<file path="config.mk">
export PLATFORM = asap7
export DESIGN_NAME = dmux_dispatch_ctrl
export DESIGN_NICKNAME = d
export VERILOG_FILES = /design/src/rtl/dmux_pkg.sv /design/src/rtl/dmux_hold_reg.sv /design/src/rtl/dmux_dispatch_ctrl.sv
export SDC_FILE = /design/constraint.sdc
export NUM_CORES = 1
export LEC_CHECK = 0
export BUFFER_PORTS_ARGS = -buffer_cell BUFx2_ASAP7_75t_R
export CAP_MARGIN = 5
export CORE_MARGIN = 0.5
export CORE_UTILIZATION = 40
export CORNER = BC
export DETAILED_ROUTE_END_ITERATION = 8
export PLACE_DENSITY_LB_ADDON = 0.2
export REMOVE_ABC_BUFFERS = 1
export SYNTH_ARGS = -nofsm -noshare
export SYNTH_HDL_FRONTEND = slang
export SYNTH_SLANG_ARGS = --single-unit
export TNS_END_PERCENT = 5
</file>
<file path="constraint.sdc">
# times in ps, capacitances in fF
create_clock -name clk -period 424 [get_ports clk]
set_clock_uncertainty 20 [all_clocks]
set_input_delay 21.2 -clock clk [delete_from_list [all_inputs] [get_ports clk]]
set_output_delay 21.2 -clock clk [all_outputs]
set_load 10 [all_outputs]
</file>
<file path="src/rtl/dmux_pkg.sv">
// Shared constants and helpers for the two-channel round-robin dispatcher.
package dmux_pkg;

    localparam int unsigned DEF_WIDTH = 8;
    localparam int unsigned DEF_CNT_W = 16;

    localparam logic CH0 = 1'b0;
    localparam logic CH1 = 1'b1;

    // Preferred channel if its holding register is empty, otherwise the other one.
    function automatic logic pick_target(input logic ptr, input logic full0, input logic full1);
        logic pref_full;
        pref_full = (ptr == CH0) ? full0 : full1;
        return pref_full ? ~ptr : ptr;
    endfunction

endpackage : dmux_pkg

</file>
<file path="src/rtl/dmux_hold_reg.sv">
// One-entry output holding register with load/drain control and a full flag.
// Data stays stable while full; a load only ever arrives when the entry is empty.
module dmux_hold_reg
    import dmux_pkg::*;
#(
    parameter int unsigned WIDTH = DEF_WIDTH
) (
    input  logic             clk,
    input  logic             rst_n,
    input  logic             i_load,
    input  logic             i_drain,
    input  logic [WIDTH-1:0] i_data,
    output logic             o_full,
    output logic [WIDTH-1:0] o_data
);

    logic             r_full;
    logic [WIDTH-1:0] r_data;

    // Capture on load, release on drain; reset discards any held beat.
    always_ff @(posedge clk) begin
        if (!rst_n) begin
            r_full <= 1'b0;
            r_data <= '0;
        end else if (i_load) begin
            r_full <= 1'b1;
            r_data <= i_data;
        end else if (i_drain) begin
            r_full <= 1'b0;
        end
    end

    assign o_full = r_full;
    assign o_data = r_data;

endmodule : dmux_hold_reg

</file>
<file path="src/rtl/dmux_dispatch_ctrl.sv">
// Round-robin 1x2 demux dispatcher: steers each accepted input beat to one of two
// registered output channels, alternating, with fallback to the free channel.
// Optional per-channel delivered-beat counters are enabled by DMUX_BEAT_CNT_EN.
module dmux_dispatch_ctrl
    import dmux_pkg::*;
#(
    parameter int unsigned WIDTH = DEF_WIDTH
`ifdef DMUX_BEAT_CNT_EN
    , parameter int unsigned CNT_W = DEF_CNT_W
`endif
) (
    input  logic             clk,
    input  logic             rst_n,
    input  logic             in_valid,
    input  logic [WIDTH-1:0] in_data,
    output logic             in_ready,
    output logic             y0_valid,
    output logic [WIDTH-1:0] y0_data,
    input  logic             y0_ready,
    output logic             y1_valid,
    output logic [WIDTH-1:0] y1_data,
    input  logic             y1_ready,
    output logic             sel
`ifdef DMUX_BEAT_CNT_EN
    , output logic [CNT_W-1:0] cnt0
    , output logic [CNT_W-1:0] cnt1
`endif
);

    logic r_ptr;
    logic r_sel;

    logic w_full0;
    logic w_full1;
    logic w_accept;
    logic w_tgt;
    logic w_load0;
    logic w_load1;
    logic w_drain0;
    logic w_drain1;

    // Ready depends only on registered full flags, never on downstream ready.
    assign in_ready = ~w_full0 | ~w_full1;
    assign w_accept = in_valid & in_ready;
    assign w_tgt    = pick_target(r_ptr, w_full0, w_full1);
    assign w_load0  = w_accept & (w_tgt == CH0);
    assign w_load1  = w_accept & (w_tgt == CH1);
    assign w_drain0 = w_full0 & y0_ready;
    assign w_drain1 = w_full1 & y1_ready;

    dmux_hold_reg #(.WIDTH(WIDTH)) u_hold0 (
        .clk     (clk),
        .rst_n   (rst_n),
        .i_load  (w_load0),
        .i_drain (w_drain0),
        .i_data  (in_data),
        .o_full  (w_full0),
        .o_data  (y0_data)
    );

    dmux_hold_reg #(.WIDTH(WIDTH)) u_hold1 (
        .clk     (clk),
        .rst_n   (rst_n),
        .i_load  (w_load1),
        .i_drain (w_drain1),
        .i_data  (in_data),
        .o_full  (w_full1),
        .o_data  (y1_data)
    );

    // Pointer advances past the channel just loaded; select records that channel.
    always_ff @(posedge clk) begin
        if (!rst_n) begin
            r_ptr <= CH0;
            r_sel <= CH0;
        end else if (w_accept) begin
            r_ptr <= ~w_tgt;
            r_sel <= w_tgt;
        end
    end

    assign y0_valid = w_full0;
    assign y1_valid = w_full1;
    assign sel      = r_sel;

`ifdef DMUX_BEAT_CNT_EN
    logic [CNT_W-1:0] r_cnt0;
    logic [CNT_W-1:0] r_cnt1;

    // Count completed output handshakes per channel; wraps naturally.
    always_ff @(posedge clk) begin
        if (!rst_n) begin
            r_cnt0 <= '0;
            r_cnt1 <= '0;
        end else begin
            if (w_drain0) r_cnt0 <= r_cnt0 + CNT_W'(1);
            if (w_drain1) r_cnt1 <= r_cnt1 + CNT_W'(1);
        end
    end

    assign cnt0 = r_cnt0;
    assign cnt1 = r_cnt1;
`endif

endmodule : dmux_dispatch_ctrl

</file>
==> results by group, run 1 <==
Setup path
  – Required @ worst endpoint: 383 ps
  – Setup CP Type: flop to output pin
  – Reg2reg setup slack: 218 ps
  – Critical Path Fanout Max: 14
  – Crit. End Element: output pin
  – CP arrival: 183 ps
  – Worst Setup Start Kind: flop

GRT
  – Gr usage total: 6.644%
  – Largest net degree at the start of global routing: 21
  – Total gr overflow: 0
  – Vias in the first global route: 900
  – First-pass GRT wire length: 367 um

Layout
  – Share of layout cells above drive strength 1: 58.59%
  – Final #Nets: 143
  – Ant diodes: 0
  – Layout area overhead: 27.93%

Die
  – Num ports: 33
  – Core region area: 32.46 um2
  – Initial core utilization: 41.02%
  – DIE HEIGHT: 6.768 um
  – Die span in x: 6.768 um
  – Die area: 45.81 um2
  – Std-Cell Rows: 21

Clocking
  – Cts bufs inserted: 3
  – Clock root buffer: BUFx2
  – CTS Buffer Depth: 2
  – Clock transition at path regs: 24 ps
  – Htree depth: 1
  – Worst-Skew Late Latency: 33 ps
  – Clk sinks: 20
  – CTS tree: done

Detailed routing
  – Via-to-Cell Ratio: 5.412
  – Initial DRT Pass Iterations: 3
  – First-iteration detailed-routing DRC count: 28
  – Vias: 920
  – WL/cell: 1.300 um
  – Final WL: 221 um
  – DRC: 0
  – Antenna viol nets, final: 0

Logic synthesis
  – Syn Area/Cell: 0.1463 um2
  – Distinct cells, synth: 18
  – Sequential share of the synthesized area: 43.81%
  – Synth warn: 1
  – Post-Syn Instances: 91
  – Yosys reg bits: 20
  – Synthesized area: 13.31 um2

Timing
  – Pins Over Slew Limit: 0
  – RSZ-0062 raised after global routing: no
  – Max Fclk: 4462 MHz
  – Final Hold Viols: 0
  – Hold Slack: 1.604 ps
  – Minimum clock period: 224.1 ps
  – Slew @ Worst Pin: 101.7 ps
  – Period utilization: 52.86%
  – Setup TNS: 0 ps
  – Slew margin rel.: 68.23%
  – Final setup vio count: 0

Placed design
  – Gp weighted congestion: 0.4743
  – PortBufs: 32
  – Detailed Place HPWL: 172.5 um

Status
  – Outcome: complete, no violations

Pwr
  – PwrDens: 10470 nW/um2
  – Total power: 0.1784 mW
  – LEAKAGE: 9.622 nW
  – Worst vdd ir: 4145 uV

Hold path
  – HP Class: primary input to flop

Job
  – Max-cap violations: 0
[state kept, by name (all words and copies together), names as in the netlist]
signal          count
r_ptr               1
sel                 1
u_hold0.o_data      8
u_hold0.o_full      1
u_hold1.o_data      8
u_hold1.o_full      1
[critical path, cell delays in order, from the launching register on]
cell and delay, ps:
DFFHQNx1 79, OR2x4 42, BUFx2 26
[metrics by stage]
| stage | cells | worst slack [ps] | cell area (um2) | util, % |
|---|---|---|---|---|
| 6_report | 170 | 199.9 | 17.03 | 52.47 |
| 5_1_grt | 170 | 195.0 | 17.03 | 52.47 |
| 4_1_cts | 170 | 199.6 | 17.03 | 52.47 |
| 3_5_place_dp | 161 | 216.4 | 16.37 | 50.45 |
| 3_3_place_gp | 161 | 222.1 | 16.37 | 50.45 |
| 2_1_floorplan | 87 | 231.9 | 12.82 | - |
[path summary, 6_finish.rpt]
path,cells after the start,from,endpoint
min,3,in_data[7],u_hold0.o_data[7]$_SDFFE_PN0P_
max reg2reg,4,u_hold1.o_full$_SDFFE_PN0P_,u_hold1.o_full$_SDFFE_PN0P_
min reg2reg,2,u_hold0.o_data[4]$_SDFFE_PN0P_,u_hold0.o_data[4]$_SDFFE_PN0P_
max,2,u_hold1.o_full$_SDFFE_PN0P_,in_ready
[logic make-up after synthesis]
logic type	Yosys count	synth area share [%]
AND/OR/NAND/NOR	17	12.92
flip-flops	20	43.81
buffers and inverters	24	10.41
AO/OA/AOI/OAI	30	32.86
[layout make-up]
type | count | area [um2]
timing repair buffer | 38 | 2.770
fill | 164 | 15.43
clock buffer | 3 | 0.2187
sequential | 20 | 5.832
multi-input combinational | 47 | 6.094
tap | 42 | 1.225
inverter | 20 | 0.8894
[power by group]
group	total, mW	leakage [nW]	switching, mW	internal (mW)
Combinational	0.0629	6.26	0.0403	0.0225
Sequential	0.0852	3.24	0.00443	0.0808
Clock	0.0303	0.130	0.0205	0.00971
Total	0.178	9.62	0.0653	0.113
[Yosys cell counts]
cell	n	share of area [%]
DFFHQNx1	20	44
INVx1	19	6.2
OA211x2	18	16
AO211x2	8	14
OR3x1	8	5.3
NOR2x1	3	2.0
BUFx2	2	1.1
NAND2x2	2	2.2
OA21x2	2	1.5
AND2x2	1	0.66
AND2x6	1	1.3
AO21x1	1	0.66
AOI21x1	1	0.88
BUFx12f	1	2.0
BUFx3	1	0.66
INVx2	1	0.44
NAND2x1	1	0.66
OR2x4	1	0.88
[per-layer routing]
layer	GRT usage, %	vias to the layer above	share of wire [%]	routed length [um]
M7	0	-	0	0
M6	0	0	0	0
M5	2.897	0	4.5	10
M4	2.025	18	9.0	20
M3	12.23	51	45	99
M2	15.70	464	41	90
M1	-	387	-	-
[layout by cell type, fill, tap and decap left out, drive strengths merged]
| cell | instances |
|---|---|
| BUF | 41 |
| DFFHQN | 20 |
| INV | 20 |
| OA211 | 18 |
| OR3 | 8 |
| AO211 | 8 |
| NOR2 | 3 |
| NAND2 | 3 |
| OA21 | 2 |
| AND2 | 2 |
| AOI21 | 1 |
| OR2 | 1 |
| AO21 | 1 |
[repair_timing]
| action | in CTS | in global routing |
|---|---|---|
| resized for setup | 0 | 0 |
| hold buffers | 6 | 0 |
| setup buffers | 0 | 0 |
| hold endpoints to repair | 2 | 0 |
No activity file was read; power rests on OpenSTA's default activity.
==> run 2, diff against run 1 <==
Settings changed: ABC_AREA set to 1.
Clock period 424 ps to 210 ps, I/O delays scaled along.
==> results by group, run 2 <==
Die
  – Std-Cell Rows: 21 (unchanged)
  – Num ports: 33 (unchanged)
  – DIE HEIGHT: 6.973 um (was 6.768 um)
  – Die span in x: 6.973 um (was 6.768 um)
  – Core region area: 33.37 um2 (was 32.46 um2)
  – Initial core utilization: 42.77% (was 41.02%)
  – Die area: 48.62 um2 (was 45.81 um2)

GRT
  – Global routing's busiest layer: M3 (was M2)
  – Grt M4 use: 2.320% (was 2.025%)
  – M2 usage: 15.21% (was 15.70%)
  – First-pass GRT wire length: 494 um (was 367 um)
  – Largest net degree at the start of global routing: 13 (was 21)
  – Gr usage total: 7.915% (was 6.644%)
  – Vias in the first global route: 1242 (was 900)
  – Total gr overflow: 0 (unchanged)
  – Routing usage on M3: 17.45% (was 12.23%)

Hold path
  – HP Class: primary input to flop (unchanged)

Clocking
  – Worst-Skew Late Latency: 35 ps (was 33 ps)
  – Hold-fix buffers, CTS: 49 (was 6)
  – Post-CTS sizing: 0 (unchanged)
  – Post-CTS Setup Inserts: 0 (unchanged)
  – Htree depth: 1 (unchanged)
  – Clock root buffer: BUFx2 (unchanged)
  – Clk sinks: 20 (unchanged)
  – CTS Buffer Depth: 2 (unchanged)
  – Clock transition at path regs: 28 ps (was 24 ps)
  – Cts bufs inserted: 3 (unchanged)
  – CTS tree: done (unchanged)

Setup path
  – Worst path cell trace: INVx5, AOI211x1, BUFx3, OAI21x1, NOR2x2, BUFx2 (was OR2x4, BUFx2)
  – CP top delay family: flip-flops (unchanged)
  – CP arrival: 192 ps (was 183 ps)
  – Reg2reg setup slack: 26 ps (was 218 ps)
  – CP Launch Point: u_hold1.o_full$_SDFFE_PN0P_ (unchanged)
  – CP Capture Point: u_hold1.o_data[7]$_SDFFE_PN0P_ (was in_ready)
  – Setup CP Type: flop to flop (was flop to output pin)
  – Reg-to-reg endpoint: u_hold1.o_data[7]$_SDFFE_PN0P_ (was u_hold1.o_full$_SDFFE_PN0P_)
  – CP max stage cell: DFFHQNx1 (unchanged)
  – FF-to-FF Start: u_hold1.o_full$_SDFFE_PN0P_ (unchanged)
  – Required @ worst endpoint: 218 ps (was 383 ps)
  – Critical Path Fanout Max: 10 (was 14)
  – Worst Setup Start Kind: flop (unchanged)
  – Crit. End Element: flop (was output pin)
  – Max incr delay on CP: 63 ps (was 79 ps)
  – Crit path depth: 6 (was 2)
  – CP Buf/Inv Count: 3 (was 1)
  – FF-to-FF path depth: 6 (was 4)

Placed design
  – Gp weighted congestion: 0.4850 (was 0.4743)
  – Area after DPL: 17.58 um2 (was 16.37 um2)
  – Dpl cells: 180 (was 161)
  – PortBufs: 32 (unchanged)
  – Detailed Place HPWL: 182.2 um (was 172.5 um)

Detailed routing
  – DRC: 0 (unchanged)
  – Final WL: 277 um (was 221 um)
  – Vias: 1153 (was 920)
  – Via-to-Cell Ratio: 4.948 (was 5.412)
  – First-iteration detailed-routing DRC count: 32 (was 28)
  – Initial DRT Pass Iterations: 4 (was 3)
  – WL/cell: 1.189 um (was 1.300 um)
  – Antenna viol nets, final: 0 (unchanged)

Timing
  – RSZ-0062 raised after global routing: no (unchanged)
  – Setup TNS: 0 ps (unchanged)
  – Final setup vio count: 0 (unchanged)
  – Pins Over Slew Limit: 0 (unchanged)
  – Max Fclk: 5420 MHz
  – Minimum clock period: 184.5 ps
  – Final Hold Viols: 0 (unchanged)
  – Slew margin rel.: 71.63% (was 68.23%)
  – Slew @ Worst Pin: 90.78 ps (was 101.7 ps)
  – Period utilization: 87.86%

Logic synthesis
  – Yosys top cell by area: DFFHQNx1 (unchanged)
  – Yosys reg bits: 20 (unchanged)
  – Sequential share of the synthesized area: 40.86% (was 43.81%)
  – Distinct cells, synth: 16 (was 18)
  – Synth top area cells: DFFHQNx1 (41%), OAI21x1 (14%), NOR2x2 (8.2%) (was DFFHQNx1 (44%), OA211x2 (16%), AO211x2 (14%))
  – Post-Syn Instances: 108 (was 91)
  – Synthesized area: 14.27 um2 (was 13.31 um2)
  – Yosys top cell area share: 40.86% (was 43.81%)
  – Syn Area/Cell: 0.1322 um2 (was 0.1463 um2)
  – Async set-or-reset flop fraction in the synthesized netlist: 0% (unchanged)
  – Synth warn: 1 (unchanged)
  – Top_reg_cell synth: DFFHQNx1 (unchanged)
  – Commonest cells post-synth: DFFHQNx1 (20), INVx1 (20), OAI21x1 (17) (was DFFHQNx1 (20), INVx1 (19), OA211x2 (18))

Status
  – Outcome: complete, no violations (unchanged)

Layout
  – Post-layout instance area: 21.45 um2 (was 17.03 um2)
  – Commonest non-fill, non-tap cell in the layout: BUFx2 (unchanged)
  – Layout area overhead: 50.25% (was 27.93%)
  – Final #Nets: 205 (was 143)
  – Share of layout cells above drive strength 1: 52.88% (was 58.59%)
  – Most frequent cells in the layout: BUFx2 (84), INVx1 (20), DFFHQNx1 (20) (was BUFx2 (41), DFFHQNx1 (20), INVx1 (19))
  – Ant diodes: 0 (unchanged)
  – Final non-filler cell total: 233 (was 170)

Pwr
  – PwrDens: 17940 nW/um2 (was 10470 nW/um2)
  – LEAKAGE: 12.13 nW (was 9.622 nW)
  – Worst vdd ir: 8685 uV (was 4145 uV)

Job
  – Max-cap violations: 0 (unchanged)
run 2: cell count changes in the layout (fill, tap and decap cells not counted), moves of 2 or more:
cell | previous run | this run
OAI21x1 | 0 | 17
AO211x2 | 8 | 0
AOI211x1 | 0 | 4
OA211x2 | 18 | 0
AOI21x1 | 1 | 8
NAND2x1 | 1 | 9
OR3x1 | 8 | 0
NOR2x1 | 3 | 12
NOR2x2 | 0 | 8
INVx3 | 0 | 2
BUFx2 | 41 | 84
BUFx3 | 0 | 2
NAND2x2 | 2 | 0
run 2: how the worst min path moves through the flow:
| stage | to | cells past startpoint | startpoint | slack [ps] |
|---|---|---|---|---|
| floorplan | u_hold1.o_data[0]$_SDFFE_PN0P_ | 2 | rst_n | -10 |
| global placement | u_hold0.o_data[7]$_SDFFE_PN0P_ | 3 | in_data[7] | 11 |
| detailed placement | u_hold0.o_data[7]$_SDFFE_PN0P_ | 3 | in_data[7] | 11 |
| CTS | r_ptr$_SDFFE_PN0P_ | 4 | in_valid | 6 |
| global route | r_ptr$_SDFFE_PN0P_ | 4 | in_valid | 5 |
| finish | r_ptr$_SDFFE_PN0P_ | 4 | rst_n | 5 |
run 2: area by class of cell:
class | count | area (um2)
repair buffers | 83 | 6.080
fillers | 195 | 11.93
flip-flops and latches | 20 | 5.832
multi-input cells | 61 | 6.911
inverters | 23 | 1.108
clock inverters | 1 | 0.07290
clock buffers | 3 | 0.2187
well taps | 42 | 1.225
run 2: cells by family (layout without fill, tap and decap cells):
group | Yosys count | count (layout) | share of synthesized area [%]
AOI/OAI and AO/OA | 31 | 31 | 26.76
and+or+nand+nor | 30 | 30 | 21.65
buffers and inverters | 27 | 110 | 10.73
DFF | 20 | 20 | 40.86
run 2: power breakdown:
group	internal [mW]	switching [mW]
Sequential	0.160	0.00716
Clock	0.0222	0.0484
Combinational	0.0499	0.0967
run 2: through the flow:
stage	hold slack [ps]	power [mW]	worst slack, ps	utilization, %
detailed placement	10.98	0.2981	39.01	52.69
finish	5.470	0.3847	25.50	64.26
CTS	5.813	0.3854	27.11	64.26
global placement	11.07	0.2975	42.39	52.69
floorplan	-10.07	0.2697	-3.227	-
global route	5.011	0.3952	19.48	64.26
run 2: per-layer routing:
| layer | part of all wire (%) | wire length (um) |
|---|---|---|
| M7 | 0 | 0 |
| M6 | 0 | 0 |
| M5 | 4.7 | 13 |
| M4 | 5.8 | 16 |
| M3 | 55 | 151 |
| M2 | 34 | 95 |
run 2: tightest hold or removal path, cell delays in order:
cell      delay, ps
BUFx2            10
BUFx2            13
INVx1            26
AOI211x1         13
==> run 3, diff against run 2 <==
Settings changed: CORE_UTILIZATION 40 to 45, GPL_TIMING_DRIVEN set to 0.
==> results by group, run 3 (synthesis gave the netlist of run 2 again) <==
Layout
  – Ant diodes: 0 (unchanged)
  – FILL cells: 169 (was 195)
  – Share of layout cells above drive strength 1: 50.28% (was 52.88%)
  – Most frequent cells in the layout: BUFx2 (76), INVx1 (20), DFFHQNx1 (20) (was BUFx2 (84), INVx1 (20), DFFHQNx1 (20))
  – Layout area overhead: 44.64% (was 50.25%)
  – Final #Nets: 196 (was 205)
  – Post-layout instance area: 20.65 um2 (was 21.45 um2)
  – Commonest non-fill, non-tap cell in the layout: BUFx2 (unchanged)

Detailed routing
  – Initial DRT Pass Iterations: 2 (was 4)
  – Vias: 1106 (was 1153)
  – Via-to-Cell Ratio: 5.005 (was 4.948)
  – Antenna viol nets, final: 0 (unchanged)
  – Final WL: 236 um (was 277 um)
  – First-iteration detailed-routing DRC count: 11 (was 32)
  – WL/cell: 1.068 um (was 1.189 um)
  – DRC: 0 (unchanged)

Status
  – Outcome: complete, no violations (unchanged)

Setup path
  – Worst Setup Start Kind: flop (unchanged)
  – Crit. End Element: flop (unchanged)
  – CP arrival: 217 ps (was 192 ps)
  – Critical Path Fanout Max: 10 (unchanged)
  – Setup CP Type: flop to flop (unchanged)
  – Required @ worst endpoint: 225 ps (was 218 ps)

Placed design
  – Pre-CTS WS: -14.36 ps (was 39.01 ps)
  – Detailed Place HPWL: 169.8 um (was 182.2 um)
  – PortBufs: 32 (unchanged)
  – Gp weighted congestion: 0.4798 (was 0.4850)
  – Area after DPL: 17.35 um2 (was 17.58 um2)

Clocking
  – Clk sinks: 20 (unchanged)
  – CTS Buffer Depth: 2 (unchanged)
  – Worst-Skew Late Latency: 33 ps (was 35 ps)
  – Htree depth: 1 (unchanged)
  – Clock root buffer: BUFx2 (unchanged)
  – Post-CTS sizing: 0 (unchanged)
  – Clock transition at path regs: 23 ps (was 28 ps)
  – CTS tree: done (unchanged)
  – Cts bufs inserted: 3 (unchanged)

Timing
  – Minimum clock period: 202.1 ps (was 184.5 ps)
  – RSZ-0062 raised after global routing: no (unchanged)
  – Max Fclk: 4947 MHz (was 5420 MHz)
  – PnR worst setup slack: 7.858 ps (was 25.50 ps)
  – Hold Slack: 5.443 ps (was 5.470 ps)
  – Period utilization: 96.26% (was 87.86%)
  – Slew @ Worst Pin: 120.4 ps (was 90.78 ps)
  – Pins Over Slew Limit: 0 (unchanged)
  – Slew margin rel.: 62.37% (was 71.63%)
  – Final setup vio count: 0 (unchanged)
  – Final Hold Viols: 0 (unchanged)

GRT
  – Largest net degree at the start of global routing: 11 (was 13)
  – Total gr overflow: 0 (unchanged)
  – Global routing's busiest layer: M2 (was M3)
  – Gr usage total: 7.427% (was 7.915%)
  – Grt M4 use: 1.967% (was 2.320%)
  – Vias in the first global route: 1092 (was 1242)
  – First-pass GRT wire length: 409 um (was 494 um)
  – Routing usage on M3: 15.48% (was 17.45%)
  – M2 usage: 15.64% (was 15.21%)

Pwr
  – LEAKAGE: 11.55 nW (was 12.13 nW)
  – Worst vdd ir: 8999 uV (was 8685 uV)
  – Total power: 0.3697 mW (was 0.3847 mW)
  – PwrDens: 17910 nW/um2 (was 17940 nW/um2)

Die
  – Num ports: 33 (unchanged)
  – DIE HEIGHT: 6.632 um (was 6.973 um)
  – Die area: 43.98 um2 (was 48.62 um2)
  – Std-Cell Rows: 20 (was 21)
  – Core region area: 30.03 um2 (was 33.37 um2)
  – Initial core utilization: 47.52% (was 42.77%)
  – Die span in x: 6.632 um (was 6.973 um)

Hold path
  – HP Class: primary input to flop (unchanged)

Job
  – Max-cap violations: 0 (unchanged)
-- run 3: changes by cell type in the layout (fill, tap and decap cells not counted) --
cell	change
BUFx3	-1
INVx3	-1
BUFx2	-8
-- run 3: critical path, cell delays in order, from the launching register on --
cell and delay [ps]:
DFFHQNx1 62, AOI211x1 65, NAND2x1 27, AOI21x1 9, BUFx2 17
-- run 3: where the power goes --
part / switching (mW) / internal (mW) / total, mW
clock network: 0.0418 / 0.0196 / 0.0615
logic: 0.0946 / 0.0464 / 0.141
registers: 0.00701 / 0.160 / 0.167
total: 0.143 / 0.226 / 0.370
-- run 3: cell type report --
type	count	area [um2]	area share, %
multi-input cells	61	6.911	33.47
inverters	23	1.108	5.367
repair buffers	74	5.409	26.20
flip-flops and latches	20	5.832	28.25
well taps	40	1.166	5.650
clock buffers	3	0.2187	1.059
-- run 3: worst paths after layout --
path / startpoint / endpoint / slack [ps] / cells after the start
hold reg to reg: sel$_SDFFE_PN0P_ / sel$_SDFFE_PN0P_ / 23 / 1
setup / recovery: u_hold1.o_full$_SDFFE_PN0P_ / u_hold0.o_data[7]$_SDFFE_PN0P_ / 8 / 4
setup reg to reg: u_hold1.o_full$_SDFFE_PN0P_ / u_hold0.o_data[7]$_SDFFE_PN0P_ / 8 / 4
hold / removal: rst_n / u_hold0.o_data[1]$_SDFFE_PN0P_ / 5 / 4
-- run 3: what timing repair did --
item / CTS / global route
setup buffers: 1 / 0
hold endpoints to repair: 20 / 0
pin swaps: 1 / 1
hold buffers: 41 / 0
setup endpoints to repair: 8 / 4
-- run 3: layer usage --
metal,wire [um],part of all wire [%]
M7,0,0
M5,10,4.2
M2,82,35
M4,17,7.2
M6,0,0
M3,125,53
-- run 3: through the flow --
stage | utilization (%) | instances | setup TNS [ps]
after CTS | 68.74 | 221 | 0
final | 68.74 | 221 | 0
after global routing | 68.74 | 221 | 0
after floorplan | - | 104 | -25.82
after global placement | 57.77 | 176 | -89.63
after detailed placement | 57.77 | 176 | -106.5
